===== config.mk =====
export PLATFORM = asap7
export DESIGN_NAME = viterbi_ctrl_flat
export DESIGN_NICKNAME = d
export VERILOG_FILES = /design/src/rtl/viterbi_pkg.sv /design/src/rtl/viterbi_if.sv /design/src/rtl/viterbi_frame_cnt.sv /design/src/rtl/viterbi_ctrl.sv /design/src/flat_wrapper.sv
export SDC_FILE = /design/constraint.sdc
export NUM_CORES = 1
export LEC_CHECK = 0
export BUFFER_PORTS_ARGS = -buffer_cell BUFx2_ASAP7_75t_R
export CORE_MARGIN = 3
export CORE_UTILIZATION = 40
export CORNER = TC
export DETAILED_ROUTE_END_ITERATION = 10
export PLACE_DENSITY_LB_ADDON = 0.2
export SLEW_MARGIN = 5
export SYNTH_ARGS = -nofsm -noshare
export SYNTH_HDL_FRONTEND = slang
export SYNTH_SLANG_ARGS = --single-unit

===== constraint.sdc =====
# times in ps, capacitances in fF
create_clock -name clk_i -period 220 [get_ports clk_i]
set_clock_uncertainty 5 [all_clocks]
set_input_delay 22 -clock clk_i [delete_from_list [all_inputs] [get_ports clk_i]]
set_output_delay 22 -clock clk_i [all_outputs]
set_load 2 [all_outputs]

===== src/rtl/viterbi_pkg.sv =====
// rtl/viterbi_pkg.sv - shared types and defaults for the Viterbi decoder controller
package viterbi_pkg;

  localparam int SYM_W          = 2;
  localparam int FRAME_LEN_DEF  = 8;
  localparam int TB_TIMEOUT_DEF = 64;

  typedef enum logic [2:0] {
    ST_IDLE,
    ST_INIT,
    ST_RECV,
    ST_TB_WAIT,
    ST_DONE
  } state_t;

endpackage


===== src/rtl/viterbi_if.sv =====
// rtl/viterbi_if.sv - symbol-pair stream from the PISO into the controller
interface viterbi_if;
  import viterbi_pkg::*;

  logic             sym_valid_i;
  logic [SYM_W-1:0] sym_data_i;
  logic             sym_ready_o;

  // Symbol producer side
  modport master (output sym_valid_i, output sym_data_i, input sym_ready_o);
  // Controller side
  modport slave  (input sym_valid_i, input sym_data_i, output sym_ready_o);

endinterface


===== src/rtl/viterbi_frame_cnt.sv =====
// rtl/viterbi_frame_cnt.sv - symbol counter and traceback timeout counter
module viterbi_frame_cnt
  import viterbi_pkg::*;
#(
  parameter int FRAME_LEN  = FRAME_LEN_DEF,
  parameter int TB_TIMEOUT = TB_TIMEOUT_DEF,
  localparam int CW = $clog2(FRAME_LEN + 1),
  localparam int AW = $clog2(FRAME_LEN),
  localparam int TW = $clog2(TB_TIMEOUT + 1)
) (
  input  logic          clk_i,
  input  logic          rst_i,
  input  logic          sym_clr,
  input  logic          sym_inc,
  input  logic          tmo_clr,
  input  logic          tmo_inc,
  output logic [AW-1:0] sym_idx,
  output logic          sym_full,
  output logic          tmo_last
);

  localparam logic [CW-1:0] SYM_MAX = CW'(FRAME_LEN);
  localparam logic [TW-1:0] TMO_MAX = TW'(TB_TIMEOUT - 1);

  logic [CW-1:0] sym_cnt;
  logic [TW-1:0] tmo_cnt;

  // Symbols accepted in the current frame; clear wins over increment
  always_ff @(posedge clk_i or posedge rst_i) begin
    if (rst_i) begin
      sym_cnt <= '0;
    end else if (sym_clr) begin
      sym_cnt <= '0;
    end else if (sym_inc) begin
      sym_cnt <= sym_cnt + 1'b1;
    end
  end

  // Cycles spent in TB_WAIT; saturates on the final cycle of the budget
  always_ff @(posedge clk_i or posedge rst_i) begin
    if (rst_i) begin
      tmo_cnt <= '0;
    end else if (tmo_clr) begin
      tmo_cnt <= '0;
    end else if (tmo_inc && !tmo_last) begin
      tmo_cnt <= tmo_cnt + 1'b1;
    end
  end

  assign sym_idx  = sym_cnt[AW-1:0];
  assign sym_full = (sym_cnt == SYM_MAX);
  assign tmo_last = (tmo_cnt == TMO_MAX);

endmodule


===== src/rtl/viterbi_ctrl.sv =====
// rtl/viterbi_ctrl.sv - frame sequencer for the Viterbi BMU/ACS/traceback datapath
module viterbi_ctrl
  import viterbi_pkg::*;
#(
  parameter int FRAME_LEN  = FRAME_LEN_DEF,
  parameter int TB_TIMEOUT = TB_TIMEOUT_DEF,
  localparam int AW = $clog2(FRAME_LEN)
) (
  input  logic             clk_i,
  input  logic             rst_i,
  input  logic             start_i,
  input  logic             abort_i,
  viterbi_if.slave         sym,
  output logic [SYM_W-1:0] bm_data_o,
  output logic             pm_clr_o,
  output logic             acs_en_o,
  output logic             sv_we_o,
  output logic [AW-1:0]    sv_addr_o,
  output logic             tb_start_o,
  input  logic             tb_done_i,
  output logic             busy_o,
  output logic             done_o,
  output logic             err_o
);

  state_t        state;
  logic          sym_ready;
  logic          accept;
  logic          sym_clr;
  logic          tmo_clr;
  logic          tmo_inc;
  logic [AW-1:0] sym_idx;
  logic          sym_full;
  logic          tmo_last;

  assign sym_ready       = (state == ST_RECV) && !sym_full;
  assign sym.sym_ready_o = sym_ready;
  assign accept          = sym.sym_valid_i && sym_ready;

  // Counter restarts for every frame and is dropped on abort
  assign sym_clr = abort_i || (state == ST_IDLE) || (state == ST_INIT);
  assign tmo_clr = abort_i || (state != ST_TB_WAIT);
  assign tmo_inc = (state == ST_TB_WAIT);

  viterbi_frame_cnt #(
    .FRAME_LEN  (FRAME_LEN),
    .TB_TIMEOUT (TB_TIMEOUT)
  ) u_frame_cnt (
    .clk_i    (clk_i),
    .rst_i    (rst_i),
    .sym_clr  (sym_clr),
    .sym_inc  (accept),
    .tmo_clr  (tmo_clr),
    .tmo_inc  (tmo_inc),
    .sym_idx  (sym_idx),
    .sym_full (sym_full),
    .tmo_last (tmo_last)
  );

  // Frame sequencer with registered datapath strobes; abort overrides everything
  always_ff @(posedge clk_i or posedge rst_i) begin
    if (rst_i) begin
      state      <= ST_IDLE;
      bm_data_o  <= '0;
      sv_addr_o  <= '0;
      acs_en_o   <= 1'b0;
      tb_start_o <= 1'b0;
      err_o      <= 1'b0;
    end else begin
      acs_en_o   <= 1'b0;
      tb_start_o <= 1'b0;
      if (abort_i) begin
        state <= ST_IDLE;
      end else begin
        case (state)
          ST_IDLE: begin
            if (start_i) begin
              state <= ST_INIT;
              err_o <= 1'b0;
            end
          end
          ST_INIT: begin
            state <= ST_RECV;
          end
          ST_RECV: begin
            if (accept) begin
              bm_data_o <= sym.sym_data_i;
              sv_addr_o <= sym_idx;
              acs_en_o  <= 1'b1;
            end
            // Leave once the last symbol's ACS update is on the wire
            if (acs_en_o && sym_full) begin
              state      <= ST_TB_WAIT;
              tb_start_o <= 1'b1;
            end
          end
          ST_TB_WAIT: begin
            // A done seen alongside the start strobe belongs to a stale traceback
            if (tb_done_i && !tb_start_o) begin
              state <= ST_DONE;
            end else if (tmo_last) begin
              state <= ST_IDLE;
              err_o <= 1'b1;
            end
          end
          ST_DONE: begin
            state <= ST_IDLE;
          end
          default: begin
            state <= ST_IDLE;
          end
        endcase
      end
    end
  end

  assign pm_clr_o = (state == ST_INIT);
  assign busy_o   = (state != ST_IDLE);
  assign done_o   = (state == ST_DONE);
  assign sv_we_o  = acs_en_o;

endmodule


===== src/flat_wrapper.sv =====
// flat-port wrapper written by rule: the top's interface ports become plain ports
module viterbi_ctrl_flat import viterbi_pkg::*;
#(
  parameter int FRAME_LEN  = FRAME_LEN_DEF,
  parameter int TB_TIMEOUT = TB_TIMEOUT_DEF,
  localparam int AW = $clog2(FRAME_LEN)
)
  (clk_i, rst_i, start_i, abort_i, bm_data_o, pm_clr_o, acs_en_o, sv_we_o, sv_addr_o, tb_start_o, tb_done_i, busy_o, done_o, err_o, sym_sym_valid_i, sym_sym_data_i, sym_sym_ready_o);
  viterbi_if sym_i ();
  input  logic clk_i;
  input  logic rst_i;
  input  logic start_i;
  input  logic abort_i;
  output logic [SYM_W-1:0] bm_data_o;
  output logic pm_clr_o;
  output logic acs_en_o;
  output logic sv_we_o;
  output logic [AW-1:0] sv_addr_o;
  output logic tb_start_o;
  input  logic tb_done_i;
  output logic busy_o;
  output logic done_o;
  output logic err_o;
  input wire logic [$bits(sym_i.sym_valid_i)-1:0] sym_sym_valid_i;
  input wire logic [$bits(sym_i.sym_data_i)-1:0] sym_sym_data_i;
  output wire logic [$bits(sym_i.sym_ready_o)-1:0] sym_sym_ready_o;
  assign sym_i.sym_valid_i = sym_sym_valid_i;
  assign sym_i.sym_data_i = sym_sym_data_i;
  assign sym_sym_ready_o = sym_i.sym_ready_o;
  viterbi_ctrl #(.FRAME_LEN(FRAME_LEN), .TB_TIMEOUT(TB_TIMEOUT)) u_core (.clk_i(clk_i), .rst_i(rst_i), .start_i(start_i), .abort_i(abort_i), .sym(sym_i), .bm_data_o(bm_data_o), .pm_clr_o(pm_clr_o), .acs_en_o(acs_en_o), .sv_we_o(sv_we_o), .sv_addr_o(sv_addr_o), .tb_start_o(tb_start_o), .tb_done_i(tb_done_i), .busy_o(busy_o), .done_o(done_o), .err_o(err_o));
endmodule

==> results of run 1 <==
==> cell families (layout without fill, tap and decap cells) <==
| kind of cell | after synthesis | after routing | synth area share, % |
|---|---|---|---|
| and+or+nand+nor | 45 | 45 | 26.1 |
| buffers and inverters | 26 | 79 | 7.60 |
| AOI/OAI and AO/OA | 22 | 22 | 14.5 |
| DFF | 22 | 22 | 50.5 |
| other | 1 | 22 | 0.265 |
| xor gates and xnor gates | 1 | 1 | 0.972 |
==> per-stage QoR <==
stage	setup TNS [ps]	hold WS [ps]
final	-182	3.23
after global routing	-327	3.18
after CTS	-234	2.30
after detailed placement	-12.8	49.4
after global placement	-3.08	48.9
after floorplan	-106	36.0
==> state kept, by name, summed over array words and instances, names as in the netlist <==
name and cells:
u_core.sv_addr_o 3, u_core.err_o 1, u_core.tb_start_o 1, u_core.state 3
u_core.bm_data_o 2, u_core.acs_en_o 1, u_core.u_frame_cnt.sym_cnt 4, u_core.u_frame_cnt.tmo_cnt 7
==> layout by cell type, fill, tap and decap left out <==
cell type	count
OA211x2_ASAP7_75t_R	3
AOI22x1_ASAP7_75t_R	1
NOR2x1_ASAP7_75t_R	5
OR3x1_ASAP7_75t_R	9
INVx1_ASAP7_75t_R	19
NAND2x1_ASAP7_75t_R	2
INVx2_ASAP7_75t_R	3
AND2x2_ASAP7_75t_R	4
OAI21x1_ASAP7_75t_R	4
OA21x2_ASAP7_75t_R	10
BUFx2_ASAP7_75t_R	22
AO32x1_ASAP7_75t_R	1
BUFx6f_ASAP7_75t_R	3
BUFx8_ASAP7_75t_R	1
NAND2x2_ASAP7_75t_R	1
OR2x2_ASAP7_75t_R	1
DFFASRHQNx1_ASAP7_75t_R	22
AOI21x1_ASAP7_75t_R	1
AND4x1_ASAP7_75t_R	2
TIEHIx1_ASAP7_75t_R	22
OR4x1_ASAP7_75t_R	2
BUFx3_ASAP7_75t_R	31
XNOR2x2_ASAP7_75t_R	1
AND3x4_ASAP7_75t_R	1
OR5x1_ASAP7_75t_R	8
AND4x2_ASAP7_75t_R	1
AND3x1_ASAP7_75t_R	8
AO21x1_ASAP7_75t_R	2
NOR3x1_ASAP7_75t_R	1
==> cell type report <==
class	instances	area, sq um	share of cell area, %
Inverter	22	1.01	4.27
Sequential cell	22	8.34	35.4
Timing Repair Buffer	53	4.53	19.2
Multi-Input combinational cell	68	7.06	29.9
Tie cell	22	0.962	4.08
Tap cell	44	1.28	5.44
Clock buffer	4	0.394	1.67
==> worst max-delay path by stage <==
stage / start / endpoint / slack [ps] / cells past startpoint
floorplan: u_core.u_frame_cnt.tmo_cnt[0]$_DFFE_PP0P_ / u_core.err_o$_DFFE_PP0P_ / -23 / 4
global placement: u_core.u_frame_cnt.tmo_cnt[4]$_DFFE_PP0P_ / u_core.err_o$_DFFE_PP0P_ / -3 / 4
detailed placement: u_core.u_frame_cnt.tmo_cnt[4]$_DFFE_PP0P_ / u_core.err_o$_DFFE_PP0P_ / -4 / 4
CTS: u_core.state[2]$_DFFE_PP0P_ / busy_o / -27 / 5
global route: u_core.state[2]$_DFFE_PP0P_ / busy_o / -32 / 5
finish: u_core.state[2]$_DFFE_PP0P_ / busy_o / -24 / 5
==> repair_timing <==
action,4_1_cts,5_1_grt
resized for setup,6,7
gates cloned,0,0
pin swaps,7,4
setup endpoints to repair,16,22
hold buffers,3,0
setup buffers,8,3
hold endpoints to repair,24,0
==> power groups by stage <==
stage	sequential, mW	clock, mW	combinational, mW
final	0.118	0.0647	0.184
after global routing	0.120	0.0696	0.196
after CTS	0.119	0.0663	0.173
after detailed placement	0.123	0	0.152
after global placement	0.124	0	0.150
after floorplan	0.124	0	0.105
==> metal layers <==
layer	wire length, microns	vias to the layer above	global-route usage [%]	share of wire (%)
M5	15	0	1.06	4.1
M2	144	733	6.02	39
M6	0	0	0	0
M7	0	-	0	0
M3	184	67	6.20	50
M1	-	530	-	-
M4	24	14	0.941	6.5
==> critical path: cells and delay by family (launching register included) <==
family,cells,cell delay (ps)
buffers and inverters,4,70
DFF,1,76
and+or+nand+nor,1,23
==> impl_metrics.env, run 1 <==
export IMPL_run_status="finished, violations left"
export IMPL_failed_checks="negative setup slack"
export IMPL_chipHeight_microns=12.4
export IMPL_row_count=22
export IMPL_instances_no_fill=235
export IMPL_synth_yosys_warnings=1
export IMPL_hold_path_end="u_core.tb_start_o$_DFF_PP0_"
export IMPL_fillers=186
export IMPL_cts_htree_levels=1
export IMPL_grt_first_pass_wirelength_microns=589
export IMPL_report_final_setup_viol=19
export IMPL_path_max_fanout=2
export IMPL_peakVddDrop_v=0.00461
export IMPL_synthDominantAreaCellType="DFFASRHQNx1_ASAP7_75t_R"
export IMPL_boundaryPins=21
export IMPL_final_period_utilization_pct=111
export IMPL_synth_top_cells_by_count="22 x DFFASRHQNx1_ASAP7_75t_R, 22 x INVx1_ASAP7_75t_R, 10 x OA21x2_ASAP7_75t_R"
export IMPL_port_buffer_count=20
export IMPL_post_layout_total_power_mw=0.368
export IMPL_worst_path_max_delay_cell="DFFASRHQNx1_ASAP7_75t_R"
export IMPL_finalWorstPathRequiredPeriod_ps=244
export IMPL_drt_pass1_iter_count=3
export IMPL_detailed_place_area_sq_um=21.5
export IMPL_clkSinkCount=22
export IMPL_number_of_clock_buffers_inserted_by_tritoncts=3
export IMPL_rsz0062_at_grt="true"
export IMPL_synthesis_instances=117
export IMPL_clk_pin_slew_worst_paths_ps=38
export IMPL_end_kind="output port"
export IMPL_clock_power_share_pct=17.6
export IMPL_post_route_util_pct=62.3
export IMPL_die_width_microns=12.4
export IMPL_synthesized_area_sq_um=16.5
export IMPL_p_int_mw=0.235
export IMPL_ys_seq_elements=22
export IMPL_start_util_pct=43.6
export IMPL_design_area_sq_um=23.6
export IMPL_relSlewSlack_pct=79.6
export IMPL_r2r_end="u_core.u_frame_cnt.sym_cnt[2]$_DFFE_PP0P_"
export IMPL_routed_wire_length_per_instance_microns=1.57
export IMPL_fin_nets=200
export IMPL_netSwitchingPower_mw=0.132
export IMPL_grt_start_max_net_pins=23
export IMPL_drt_wirelength_microns=369
export IMPL_max_clock_freq_mhz=4090
export IMPL_worst_endpoint_arrival_ps=217
export IMPL_power_leakage_nw=19.3
export IMPL_drc_violations_left=0
export IMPL_yosysTopAreaCellShare_pct=50.5
export IMPL_clk_insertion_delay_late_ps=48
export IMPL_core_sq_um=37.8
export IMPL_drt_first_iter_violations=56
export IMPL_gr_total_overflow=0
export IMPL_power_frac_seq_pct=32.2
export IMPL_place_worst_setup_slack_ps=-4.24
export IMPL_maxCapViolCount=0
export IMPL_vias_per_cell=5.72
export IMPL_floorplan_die_area_sq_um=154
export IMPL_maxSlewViolCount=0
export IMPL_power_share_switching_pct=35.9
export IMPL_cts_path_max_buffers=2
export IMPL_min_delay_path_depth=3
export IMPL_setup_slack_ps=-24.4
export IMPL_signed_area_change_from_the_synthesized_netlist_to_the_final_layout_pct=42.8
export IMPL_cts_tree="built"
export IMPL_r2r_worst_path_cells=5
export IMPL_antenna_cells_inserted=0
export IMPL_yosys_most_used_dff="DFFASRHQNx1_ASAP7_75t_R"
export IMPL_r2r_slack_ps=-17
export IMPL_timing_critical_path_from_type="register"
export IMPL_p_per_area_nw_per_um2=15600
export IMPL_ys_seq_area_share_pct=50.5
export IMPL_detailroute_via_count=1344
export IMPL_reg_to_reg_critical_path_startpoint="u_core.state[0]$_DFFE_PP0P_"
export IMPL_grtUsageTotal_pct=2.95
export IMPL_post_dp_hpwl_microns=287
export IMPL_critical_path_required_ps=193
export IMPL_hold_violations=0
export IMPL_async_reset_ff_share_pct=100
export IMPL_crit_path_cell_trace="BUFx3 > BUFx6f > AND3x4 > INVx2 > BUFx6f"
export IMPL_critPathMostFrequentCell="BUFx6f_ASAP7_75t_R"
export IMPL_tightestPinTransition_ps=65.1
export IMPL_yosysUniqueCellTypes=22
export IMPL_hold_path_class="input port to register"
export IMPL_antenna_left=0
export IMPL_place_inst=217
export IMPL_worst_path_largest_cell_delay_ps=76
export IMPL_vias_in_the_first_global_route=1290
export IMPL_min_delay_start="abort_i"
export IMPL_routabilityCongestion=0.491
export IMPL_synthesis_area_per_instance_sq_um=0.141
export IMPL_worstSetupPathType="register to output port"
export IMPL_power_frac_comb_pct=50.2
export IMPL_ctsRootBufferMaster="BUFx2_ASAP7_75t_R"
export IMPL_layout_drive_gt1_share_pct=42.9
export IMPL_post_synth_main_area_contributors="DFFASRHQNx1_ASAP7_75t_R 51%, OA21x2_ASAP7_75t_R 6.2%, INVx1_ASAP7_75t_R 5.8%, OR5x1_ASAP7_75t_R 5.7%, AND3x1_ASAP7_75t_R 4.8%"
(Power assumes the default switching activity.)
==> run 2, diff against run 1 <==
--- a/config.mk
+++ b/config.mk
@@ -5,7 +5,7 @@
 export SDC_FILE = /design/constraint.sdc
 export NUM_CORES = 1
 export LEC_CHECK = 0
-export BUFFER_PORTS_ARGS = -buffer_cell BUFx2_ASAP7_75t_R
+export BUFFER_PORTS_ARGS = -buffer_cell BUFx4_ASAP7_75t_R
 export CORE_MARGIN = 3
 export CORE_UTILIZATION = 40
 export CORNER = TC
==> constraint.sdc (replaced) <==
# times in ps, capacitances in fF
create_clock -name clk_i -period 220 [get_ports clk_i]
set_clock_uncertainty 5 [all_clocks]
set_input_delay 44 -clock clk_i [delete_from_list [all_inputs] [get_ports clk_i]]
set_output_delay 44 -clock clk_i [all_outputs]
set_load 2 [all_outputs]
==> impl_metrics.env, run 2 (synthesized netlist as in run 1, its figures left out) <==
export IMPL_run_status="finished, violations left"
export IMPL_failed_checks="negative setup slack"
export IMPL_relSlewSlack_pct=79.5
export IMPL_maxCapViolCount=0
export IMPL_drt_pass1_iter_count=2
export IMPL_worst_path_largest_cell_delay_ps=64
export IMPL_detailroute_via_count=1374
export IMPL_largestRegisters="u_core.u_frame_cnt.tmo_cnt: 7 flops, u_core.u_frame_cnt.sym_cnt: 4 flops"
export IMPL_fin_nets=199
export IMPL_path_max_fanout=4
export IMPL_signed_area_change_from_the_synthesized_netlist_to_the_final_layout_pct=46.5
export IMPL_drc_violations_left=0
export IMPL_post_dp_hpwl_microns=302
export IMPL_final_period_utilization_pct=121
export IMPL_reg_to_reg_critical_path_startpoint="u_core.state[1]$_DFFE_PP0P_"
export IMPL_drt_wirelength_microns=389
export IMPL_end_kind="output port"
export IMPL_number_of_clock_buffers_inserted_by_tritoncts=3
export IMPL_worstSetupPathType="register to output port"
export IMPL_clk_insertion_delay_late_ps=47
export IMPL_grt_first_pass_wirelength_microns=617
export IMPL_route_m3_wl_microns=196
export IMPL_cts_path_max_buffers=2
export IMPL_finalWorstPathRequiredPeriod_ps=267
export IMPL_detail_route_wirelength_m2_microns=148
export IMPL_chipHeight_microns=12.4
export IMPL_boundaryPins=21
export IMPL_power_leakage_nw=20.9
export IMPL_worst_endpoint_arrival_ps=218
export IMPL_hold_path_class="input port to async pin"
export IMPL_crit_path_cell_trace="INVx1 > OR4x1 > AND2x2 > BUFx6f"
export IMPL_vias_per_cell=5.90
export IMPL_p_per_area_nw_per_um2=15800
export IMPL_rsz0062_at_grt="true"
export IMPL_whs_ps=21.8
export IMPL_routabilityCongestion=0.506
export IMPL_netSwitchingPower_mw=0.137
export IMPL_antenna_left=0
export IMPL_largest_register="u_core.u_frame_cnt.tmo_cnt"
export IMPL_layout_cells_most_common="BUFx3_ASAP7_75t_R"
export IMPL_cts_tree="built"
export IMPL_startpoint="u_core.u_frame_cnt.sym_cnt[0]$_DFFE_PP0P_"
export IMPL_ctsRootBufferMaster="BUFx2_ASAP7_75t_R"
export IMPL_number_of_flip_flops_in_the_largest_register=7
export IMPL_floorplan_die_area_sq_um=154
export IMPL_die_width_microns=12.4
export IMPL_worst_path_max_delay_cell="DFFASRHQNx1_ASAP7_75t_R"
export IMPL_maxSlewViolCount=0
export IMPL_vias_in_the_first_global_route=1312
export IMPL_routed_wire_length_per_instance_microns=1.67
export IMPL_clock_power_share_pct=12.4
export IMPL_m4_wirelength_microns=26
export IMPL_power_frac_seq_pct=31.2
export IMPL_drt_first_iter_violations=52
export IMPL_layout_drive_gt1_share_pct=42.9
export IMPL_timing_critical_path_from_type="register"
export IMPL_row_count=22
export IMPL_core_sq_um=37.8
export IMPL_critical_path_required_ps=171
export IMPL_layout_cells_most_common_list="28 x BUFx3_ASAP7_75t_R, 22 x DFFASRHQNx1_ASAP7_75t_R, 22 x TIEHIx1_ASAP7_75t_R"
export IMPL_post_layout_total_power_mw=0.382
export IMPL_report_final_setup_viol=18
export IMPL_gr_total_overflow=0
export IMPL_start_util_pct=43.6
export IMPL_port_buffer_count=20
export IMPL_power_share_switching_pct=35.8
export IMPL_tightestPinTransition_ps=65.7
export IMPL_grtUsageTotal_pct=3.06
export IMPL_clkSinkCount=22
export IMPL_clk_pin_slew_worst_paths_ps=36
export IMPL_p_int_mw=0.246
export IMPL_setup_slack_ps=-47.2
export IMPL_grt_start_max_net_pins=23
export IMPL_hold_violations=0
export IMPL_max_clock_freq_mhz=3740
export IMPL_peakVddDrop_v=0.00575
export IMPL_antenna_cells_inserted=0
export IMPL_power_frac_comb_pct=56.3
export IMPL_cts_htree_levels=1
-- run 2: cell types whose count changed in the layout (fill, tap and decap cells not counted), moves of 3 or more --
cell / delta
BUFx4f_ASAP7_75t_R: +5
BUFx3_ASAP7_75t_R: -3
BUFx2_ASAP7_75t_R: -19
BUFx4_ASAP7_75t_R: +14
-- run 2: path summary, 6_finish.rpt --
check | cells past startpoint | endpoint | slack, ps
max in group asynchronous | 3 | u_core.sv_addr_o[1]$_DFFE_PP0P_ | 166
worst min register to register | 1 | u_core.err_o$_DFFE_PP0P_ | 52
worst min-delay path | 3 | u_core.state[1]$_DFFE_PP0P_ | 22
worst max register to register | 5 | u_core.u_frame_cnt.sym_cnt[2]$_DFFE_PP0P_ | -27
min in group clk_i | 2 | u_core.acs_en_o$_DFF_PP0_ | 23
worst max-delay path | 4 | sym_sym_ready_o | -47
-- run 2: area by class of cell --
class,count,area [sq um]
inverter,22,1.06
tie,22,0.962
tap,44,1.28
fill,197,13.7
timing repair buffer,52,5.31
multi-input combinational,68,7.00
clock buffer,3,0.219
sequential,22,8.34
-- run 2: per-stage QoR --
step	worst slack (ps)	setup TNS [ps]	utilization [%]	area (sq um)	instances
floorplan	-23.1	-106	-	17.4	138
global placement	-9.94	-41.9	58.9	22.3	219
detailed placement	-12.5	-60.4	58.9	22.3	219
CTS	-47.5	-305	62.1	23.5	229
global route	-56.8	-505	63.9	24.2	233
finish	-47.2	-376	63.9	24.2	233
-- run 2: per-layer routing --
layer,vias up,GRT usage (%),part of all wire [%]
M7,-,0,0
M6,0,0,0
M5,0,1.06,4.4
M4,14,0.968,6.7
M3,76,6.38,50
M2,757,6.38,38
M1,527,-,-
-- run 2: power by group through the flow --
stage | sequential, mW | combinational [mW] | clock [mW]
floorplan | 0.124 | 0.105 | 0
global route | 0.121 | 0.226 | 0.0521
global placement | 0.124 | 0.173 | 0
detailed placement | 0.124 | 0.173 | 0
CTS | 0.119 | 0.191 | 0.0489
finish | 0.119 | 0.215 | 0.0475
-- run 2: timing repair --
action	in CTS	in global routing
endpoints found under the setup margin	21	25
cloned	0	0
setup buffers	7	6
hold buffers	0	0
resized for setup	12	12
pin swaps	12	10
-- run 2: critical path, delay by kind of cell, from the launching register on --
kind | cells | cell delay, ps
flops | 1 | 64
buf+inv | 2 | 31
simple gates | 2 | 75
==> run 3, diff against run 2 <==
==> constraint.sdc (replaced) <==
# times in ps, capacitances in fF
create_clock -name clk_i -period 230 [get_ports clk_i]
set_clock_uncertainty 5 [all_clocks]
set_input_delay 46 -clock clk_i [delete_from_list [all_inputs] [get_ports clk_i]]
set_output_delay 46 -clock clk_i [all_outputs]
set_load 2 [all_outputs]
==> impl_metrics.env, run 3 (synthesized netlist as in run 1, its figures left out) <==
export IMPL_cts_htree_levels=1
export IMPL_peakVddDrop_v=0.00418
export IMPL_relSlewSlack_pct=79.6
export IMPL_worst_setup_path_endpoint="done_o"
export IMPL_cts_tree="built"
export IMPL_run_status="finished, violations left"
export IMPL_grtUsageTotal_pct=3.07
export IMPL_post_dp_hpwl_microns=291
export IMPL_detail_route_wirelength_m2_microns=145
export IMPL_p_per_area_nw_per_um2=15300
export IMPL_hold_violations=0
export IMPL_drt_first_iter_violations=9
export IMPL_core_sq_um=37.8
export IMPL_layout_drive_gt1_share_pct=40.1
export IMPL_clkSinkCount=22
export IMPL_instances_no_fill=231
export IMPL_largestRegisters="u_core.u_frame_cnt.tmo_cnt: 7 flops, u_core.u_frame_cnt.sym_cnt: 4 flops"
export IMPL_detailroute_via_count=1315
export IMPL_antenna_cells_inserted=0
export IMPL_final_period_utilization_pct=115
export IMPL_post_route_util_pct=62.6
export IMPL_layout_cells_most_common_list="27 x BUFx3_ASAP7_75t_R, 22 x DFFASRHQNx1_ASAP7_75t_R, 22 x TIEHIx1_ASAP7_75t_R"
export IMPL_timing_critical_path_from_type="register"
export IMPL_place_inst=215
export IMPL_failed_checks="negative setup slack"
export IMPL_drc_violations_left=0
export IMPL_antenna_left=0
export IMPL_floorplan_die_area_sq_um=154
export IMPL_path_max_fanout=3
export IMPL_drt_wirelength_microns=378
export IMPL_r2r_end="u_core.u_frame_cnt.sym_cnt[2]$_DFFE_PP0P_"
export IMPL_hold_path_class="input port to async pin"
export IMPL_layout_cells_most_common="BUFx3_ASAP7_75t_R"
export IMPL_reg_to_reg_critical_path_startpoint="u_core.state[1]$_DFFE_PP0P_"
export IMPL_worst_endpoint_arrival_ps=214
export IMPL_whs_ps=20.6
export IMPL_routabilityCongestion=0.518
export IMPL_cts_hold_buffers_added=0
export IMPL_routed_wire_length_per_instance_microns=1.64
export IMPL_route_m3_wl_microns=174
export IMPL_maxCapViolCount=0
export IMPL_die_width_microns=12.4
export IMPL_clk_insertion_delay_late_ps=48
export IMPL_drt_pass1_iter_count=2
export IMPL_gr_total_overflow=0
export IMPL_startpoint="u_core.state[2]$_DFFE_PP0P_"
export IMPL_vias_per_cell=5.69
export IMPL_grt_first_pass_wirelength_microns=600
export IMPL_end_kind="output port"
export IMPL_fin_nets=196
export IMPL_signed_area_change_from_the_synthesized_netlist_to_the_final_layout_pct=43.5
export IMPL_setup_slack_ps=-35.2
export IMPL_maxSlewViolCount=0
export IMPL_r2r_slack_ps=-17
export IMPL_finalWorstPathRequiredPeriod_ps=265
export IMPL_start_util_pct=43.6
export IMPL_critical_path_required_ps=179
export IMPL_tightestPinTransition_ps=65.2
export IMPL_cts_path_max_buffers=2
export IMPL_worstSetupPathType="register to output port"
export IMPL_chipHeight_microns=12.4
export IMPL_boundaryPins=21
export IMPL_rsz0062_at_grt="true"
export IMPL_port_buffer_count=20
export IMPL_number_of_clock_buffers_inserted_by_tritoncts=3
export IMPL_vias_in_the_first_global_route=1266
export IMPL_row_count=22
export IMPL_grt_start_max_net_pins=23
export IMPL_clk_pin_slew_worst_paths_ps=37
export IMPL_r2r_worst_path_cells=5
export IMPL_report_final_setup_viol=8
export IMPL_largest_register="u_core.u_frame_cnt.tmo_cnt"
export IMPL_ctsRootBufferMaster="BUFx2_ASAP7_75t_R"
export IMPL_power_leakage_nw=19.7
export IMPL_max_clock_freq_mhz=3770
export IMPL_m4_wirelength_microns=39
export IMPL_number_of_flip_flops_in_the_largest_register=7
-- run 3: changes by cell type in the layout (fill, tap and decap cells not counted), sizes merged --
cell	change
BUF	-2
-- run 3: per-stage QoR --
stage	total power [mW]	setup TNS [ps]	cell area (sq um)	worst slack, ps
final	0.363	-162	23.7	-35.2
after global routing	0.378	-248	23.7	-45.7
after CTS	0.364	-155	23.4	-36.9
after detailed placement	0.278	-18.4	21.9	-7.76
after global placement	0.277	-0.925	21.9	-0.925
after floorplan	0.219	-49.2	17.4	-13.1
-- run 3: how the worst min path moves through the flow --
stage	to	cells after the start
after floorplan	u_core.err_o$_DFFE_PP0P_	1
final	u_core.sv_addr_o[0]$_DFFE_PP0P_	3
after CTS	u_core.bm_data_o[0]$_DFFE_PP0P_	3
after global placement	u_core.err_o$_DFFE_PP0P_	1
after detailed placement	u_core.err_o$_DFFE_PP0P_	1
after global routing	u_core.bm_data_o[0]$_DFFE_PP0P_	3
-- run 3: metal layers --
metal  vias up  track usage, %  share of wire (%)
M7           -               0                  0
M6           0               0                  0
M5           0            1.28                5.3
M4          17            1.57                 10
M3          62            5.53                 46
M2         714            6.67                 38
M1         522               -                  -
-- run 3: layout make-up --
type | instances | area, sq um
Fill cell | 205 | 14.2
Clock buffer | 4 | 0.394
Multi-Input combinational cell | 68 | 6.93
Inverter | 22 | 0.991
Sequential cell | 22 | 8.34
Tap cell | 44 | 1.28
Tie cell | 22 | 0.962
Timing Repair Buffer | 49 | 4.78
-- run 3: timing repair --
| item | CTS | global route |
|---|---|---|
| endpoints found under the hold margin | 0 | 0 |
| pin swaps | 7 | 16 |
| endpoints found under the setup margin | 10 | 21 |
| resized for setup | 8 | 1 |
| setup buffers | 9 | 4 |
-- run 3: where the power goes --
part / internal, mW / switching [mW]
combinational: 0.103 / 0.0844
clock: 0.0281 / 0.0334
sequential: 0.105 / 0.00925
-- run 3: critical path, cell delays in order (launching register included) --
cell	delay, ps
DFFASRHQNx1_ASAP7_75t_R	70
BUFx3_ASAP7_75t_R	27
INVx2_ASAP7_75t_R	8
BUFx3_ASAP7_75t_R	17
AND3x1_ASAP7_75t_R	25
BUFx4f_ASAP7_75t_R	20
